$ cat config.mk
export PLATFORM = ihp-sg13g2
export DESIGN_NAME = aes_inv_cipher_iter
export DESIGN_NICKNAME = d
export VERILOG_FILES = /design/src/rtl/aes_pkg.sv /design/src/rtl/aes_inv_sbox.sv /design/src/rtl/aes_inv_cipher_iter.sv
export SDC_FILE = /design/constraint.sdc
export NUM_CORES = 2
export LEC_CHECK = 0
export ABC_CLOCK_PERIOD_IN_PS = 17200
export BUFFER_PORTS_ARGS = -buffer_cell sg13g2_buf_2
export CELL_PAD_IN_SITES_DETAIL_PLACEMENT = 1
export CELL_PAD_IN_SITES_GLOBAL_PLACEMENT = 1
export CORE_MARGIN = 20
export CORE_UTILIZATION = 40
export CTS_CLUSTER_DIAMETER = 150
export DETAILED_ROUTE_END_ITERATION = 7
export GPL_ROUTABILITY_DRIVEN = 0
export GPL_TIMING_DRIVEN = 0
export HOLD_SLACK_MARGIN = 0.06
export PLACE_DENSITY = 0.69
export SYNTH_ARGS = -nofsm -noshare
export SYNTH_HDL_FRONTEND = slang
export SYNTH_SLANG_ARGS = --single-unit
$ cat constraint.sdc
create_clock -name clk -period 17.2 [get_ports clk]
set_input_delay 3.44 -clock clk [delete_from_list [all_inputs] [get_ports clk]]
set_output_delay 3.44 -clock clk [all_outputs]
set_load 0.01 [all_outputs]
$ cat src/rtl/aes_pkg.sv
// aes_pkg: shared AES-128 types, FSM encoding and inverse-round helper functions
package aes_pkg;

    localparam int NB_ROUNDS = 10;

    typedef logic [127:0] state_t;

    typedef enum logic [1:0] {IDLE, ROUND, LAST} fsm_e;

    function automatic logic [7:0] xtime(input logic [7:0] b);
        return {b[6:0], 1'b0} ^ (b[7] ? 8'h1b : 8'h00);
    endfunction

    // Multiply by a 4-bit constant as a sum of chained xtime terms
    function automatic logic [7:0] gf_mul(input logic [7:0] b, input logic [3:0] c);
        logic [7:0] p;
        logic [7:0] x;
        p = '0;
        x = b;
        for (int i = 0; i < 4; i++) begin
            if (c[i]) p ^= x;
            x = xtime(x);
        end
        return p;
    endfunction

    function automatic state_t inv_shift_rows(input state_t s);
        state_t o;
        o = '0;
        for (int c = 0; c < 4; c++)
            for (int r = 0; r < 4; r++)
                o[127-8*(4*c+r) -: 8] = s[127-8*(4*((c-r+4)%4)+r) -: 8];
        return o;
    endfunction

    function automatic logic [31:0] inv_mix_column(input logic [31:0] col);
        logic [7:0] a0, a1, a2, a3;
        {a0, a1, a2, a3} = col;
        return {gf_mul(a0, 4'he) ^ gf_mul(a1, 4'hb) ^ gf_mul(a2, 4'hd) ^ gf_mul(a3, 4'h9),
                gf_mul(a0, 4'h9) ^ gf_mul(a1, 4'he) ^ gf_mul(a2, 4'hb) ^ gf_mul(a3, 4'hd),
                gf_mul(a0, 4'hd) ^ gf_mul(a1, 4'h9) ^ gf_mul(a2, 4'he) ^ gf_mul(a3, 4'hb),
                gf_mul(a0, 4'hb) ^ gf_mul(a1, 4'hd) ^ gf_mul(a2, 4'h9) ^ gf_mul(a3, 4'he)};
    endfunction

    function automatic state_t inv_mix_columns(input state_t s);
        state_t o;
        o = '0;
        for (int c = 0; c < 4; c++)
            o[127-32*c -: 32] = inv_mix_column(s[127-32*c -: 32]);
        return o;
    endfunction

endpackage

$ cat src/rtl/aes_inv_sbox.sv
// aes_inv_sbox: combinational 256-entry AES inverse S-box lookup
module aes_inv_sbox (
    input  logic [7:0] in_i,
    output logic [7:0] out_o
);

    localparam logic [0:255][7:0] INV_SBOX = {
        128'h52096ad53036a538bf40a39e81f3d7fb,
        128'h7ce339829b2fff87348e4344c4dee9cb,
        128'h547b9432a6c2233dee4c950b42fac34e,
        128'h082ea16628d924b2765ba2496d8bd125,
        128'h72f8f66486689816d4a45ccc5d65b692,
        128'h6c704850fdedb9da5e154657a78d9d84,
        128'h90d8ab008cbcd30af7e45805b8b34506,
        128'hd02c1e8fca3f0f02c1afbd0301138a6b,
        128'h3a9111414f67dcea97f2cfcef0b4e673,
        128'h96ac7422e7ad3585e2f937e81c75df6e,
        128'h47f11a711d29c5896fb7620eaa18be1b,
        128'hfc563e4bc6d279209adbc0fe78cd5af4,
        128'h1fdda8338807c731b11210592780ec5f,
        128'h60517fa919b54a0d2de57a9f93c99cef,
        128'ha0e03b4dae2af5b0c8ebbb3c83539961,
        128'h172b047eba77d626e169146355210c7d
    };

    assign out_o = INV_SBOX[in_i];

endmodule

$ cat src/rtl/aes_inv_cipher_iter.sv
// aes_inv_cipher_iter: iterative AES-128 inverse cipher, one decryption round per clock
module aes_inv_cipher_iter
    import aes_pkg::*;
(
    input  logic         clk,
    input  logic         rst,
    input  logic         start,
    input  logic [127:0] cipher_in,
    output logic [3:0]   rk_idx,
    input  logic [127:0] rk,
    output logic         busy,
    output logic         done,
    output logic [127:0] plain_out
);

    fsm_e       fsm_q;
    logic [3:0] rnd_q;
    state_t     state_q, plain_q, isr, isb, state_d;
    logic       busy_q, done_q;

    assign isr = inv_shift_rows(state_q);

    for (genvar i = 0; i < 16; i++) begin : g_sbox
        aes_inv_sbox u_sbox (
            .in_i  (isr[127-8*i -: 8]),
            .out_o (isb[127-8*i -: 8])
        );
    end

    // The final round shares InvShiftRows/InvSubBytes but skips InvMixColumns
    assign state_d = inv_mix_columns(isb ^ rk);

    assign rk_idx = fsm_q == IDLE  ? 4'(NB_ROUNDS) :
                    fsm_q == ROUND ? rnd_q : 4'd0;

    always_ff @(posedge clk or posedge rst) begin
        if (rst) begin
            fsm_q   <= IDLE;
            rnd_q   <= '0;
            state_q <= '0;
            plain_q <= '0;
            busy_q  <= 1'b0;
            done_q  <= 1'b0;
        end else begin
            done_q <= 1'b0;
            case (fsm_q)
                IDLE: if (start) begin
                    state_q <= cipher_in ^ rk;
                    rnd_q   <= 4'(NB_ROUNDS - 1);
                    busy_q  <= 1'b1;
                    fsm_q   <= ROUND;
                end
                ROUND: begin
                    state_q <= state_d;
                    if (rnd_q == 4'd1) fsm_q <= LAST;
                    else rnd_q <= rnd_q - 4'd1;
                end
                LAST: begin
                    plain_q <= isb ^ rk;
                    done_q  <= 1'b1;
                    busy_q  <= 1'b0;
                    fsm_q   <= IDLE;
                end
                default: fsm_q <= IDLE;
            endcase
        end
    end

    assign busy      = busy_q;
    assign done      = done_q;
    assign plain_out = plain_q;

endmodule

==> results.md <==
* Hold Path Class: reg -> reg
* Hold_buf cts at 0
* Critical Path RT at 17390 ps
* Metal4 usage at 7.38%
* Worst setup EP type: flop
* Post-Syn Area at 141000 µm²
* Site Rows at 156
* Max Cap Viol at 0
* TritonCTS buffer count at 48
* # Taps at 0
* Clock Sinks at 264
* CP max stage delay at 370 ps
* Largest net degree at the start of global routing at 9
* Yosys warning total at 1
* CP most frequent cell: xnor2_1
* Period utilization at 32.4%
* Setup CP Type: in -> reg
* Delay-heaviest family, CP: XOR/XNOR gates
* Placed Instance Area at 153000 µm²
* Max-fanout violation count at 0
* Io pins at 393
* Vias per cell at 8.22
* Buf+Inv Stages, Crit Path at 3
* I/O Buffers at 389
* Die width at 633 µm
* Die area at 401000 µm²
* Crit Path Max Fanout at 8
* Reg2reg start: state_q[115]
* WL final at 747000 µm
* R2r worst-path depth at 20
* Core Util, Final at 44.7%
* Final Hold Viols at 0
* Final max-slew violation count at 0
* Synth unique cells at 40
* Global-route wire length before repair at 1020000 µm
* Initial antenna violation count at 2
* Starting density of the core at 40.3%
* Final setup margin at 11640 ps
* Core Region at 349000 µm²
* CTS tree: done
* CTS max path bufs at 3
* Resize count post-CTS at 0
* Slew @ Worst Pin at 882 ps
* WL/cell at 51.3 µm
* Root Driver: buf_16
* Number of synthesized register bits at 264
* 1st-pass router iterations at 7
* Relative slew slack at 64.8%
* Final min period at 5560 ps
* Hold_sp: plain_out[97]
* Setup tns final at 0 ps
* GRT Util Overall at 22.9%
* Status: finished clean
* Dpl hpwl at 613000 µm
* Nets at 14.8k
* Clk Latency, worst-skew pair at 330 ps
* Mean area per synthesized cell at 11.0 µm²
* Max H-tree Level at 3
* DRC viols at 0
* GR Util Metal2 at 47.7%
* Post-route ant nets at 0
* Crit path DAT at 5750 ps
* Register area share after synthesis at 9.20%
* CTS clock-pin slew for the worst setup and hold paths at 30 ps
* Post-synth top flop: dfrbpq_1
* Hold Path End: plain_out[97]
* RSZ-0062 raised after global routing: false
* Type of origin of the critical path: input pin
* Post-Syn Instances at 12.8k
* Post-route cell area at 156000 µm²
* Metal3 track demand over resource at 35.4%
* Vias in the first global route at 112k
* Via count at 120k
* Layout area overhead at 11.0%
* Setup-failing EPs final at 0
* WHS Path Cells at 2
* Slowest stage cell, crit path: xnor2_1
* Initial DRC count at 16.7k
* Die height at 633 µm
* Gr ovfl total at 0
* Share of cells above drive strength 1 at 13.1%
* R2R Setup Slk at 11960 ps
* R2R Path End: state_q[84]
* Fmax achieved at 180 MHz
* Gr busiest metal: Metal2
* Net Count, Synth at 13.1k
* Post-CTS setup buffers at 0
* Setup Skew at 20.1 ps
* Pre-CTS setup slack at 11290 ps
* Worst-path cell chain: buf_2 > xor2_1 > buf_4 > buf_1 > xnor2_1 > xor2_1 > xnor2_1 > xnor2_1 > xor2_1 > xnor2_1 > o21ai_1
-- worst register-to-register path, stage delays in order, from the launching register on --
cell and delay, ps:
dfrbpq_1 180, buf_4 100, buf_1 160, buf_4 150, buf_1 190, buf_4 170, buf_1 260, buf_8 160
buf_1 240, buf_2 180, buf_1 260, nor2_1 100, or4_1 220, a221oi_1 620, xnor2_1 590, xnor2_1 460
xnor2_1 180, xnor2_1 250, xnor2_1 210, xnor2_1 220, o21ai_1 180
-- final cells by class --
| type | count | area, µm² |
|---|---|---|
| clock inverters | 4 | 32.7 |
| repair buffers | 1678 | 12900 |
| flip-flops and latches | 264 | 12900 |
| multi-input cells | 10300 | 103000 |
| fillers | 27800 | 193000 |
| plain buffers | 2056 | 23700 |
| diodes | 2 | 10.9 |
| clock buffers | 57 | 2540 |
| inverters | 152 | 902 |
-- cells in the final DEF (no fill, tap or decap), types with 174 or more instances in the layout --
master and count:
buf_4 503, or2_1 174, nand2b_1 425, o21ai_1 1968, nand3_1 363, dfrbpq_1 264
a22oi_1 558, a221oi_1 569, nor2b_1 363, and2_1 191, xor2_1 315, buf_8 221
nand2_1 1156, a21o_1 182, nor2_1 1110, buf_1 1966, a21oi_1 1255, nor3_1 284
xnor2_1 848, buf_2 1036
-- through the flow --
stage,hold WS [ps],cells
CTS,285,14500
finish,281,14500
floorplan,288,12800
detailed placement,276,14500
global placement,273,13200
global route,302,14500
-- how the worst max path moves through the flow --
stage | from | endpoint | cells after the start
2_1_floorplan | rst | busy | 1
6_report | rk[118] | state_q[124] | 11
3_5_place_dp | rk[3] | state_q[6] | 8
3_3_place_gp | rst | state_q[111] | 2
4_1_cts | rk[3] | state_q[6] | 8
5_1_grt | rk[78] | state_q[84] | 12
-- cell families after synthesis --
| logic type | after synthesis | synth area share (%) |
|---|---|---|
| xor gates and xnor gates | 1163 | 12.0 |
| buffers and inverters | 2208 | 17.5 |
| muxes | 120 | 1.58 |
| AOI/OAI and AO/OA | 4533 | 32.6 |
| DFF | 264 | 9.20 |
| and+or+nand+nor | 4518 | 27.1 |
-- synthesized netlist by cell type (all sizes together) (120+ instances only) --
master | number | area, µm²
a21o | 182 | 2310
a21oi | 1256 | 11400
a221oi | 569 | 8260
a22oi | 558 | 6050
and2 | 191 | 1730
buf | 2056 | 23700
dfrbpq | 264 | 12900
inv | 152 | 902
nand2 | 1161 | 8440
nand2b | 428 | 3900
nand3 | 363 | 3290
nand4 | 120 | 1310
nor2 | 1134 | 8320
nor2b | 366 | 3330
nor3 | 286 | 2610
nor4 | 138 | 1510
o21ai | 1968 | 17900
or2 | 174 | 1580
xnor2 | 848 | 12300
xor2 | 315 | 4570
-- routing by layer --
layer   share of wire (%)  routed length, µm
Metal4                 18             135000
Metal5                5.1              37800
Metal2                 36             267000
Metal3                 41             306000
-- sequential cells by signal (all words and copies together), names as in the netlist --
register	count
fsm_q	2
busy	1
state_q	128
plain_out	128
rnd_q	4
done	1
Power is left out: the tool's default activity adds up to more than one toggle a clock period on the data nets, which glitch-free logic cannot reach.
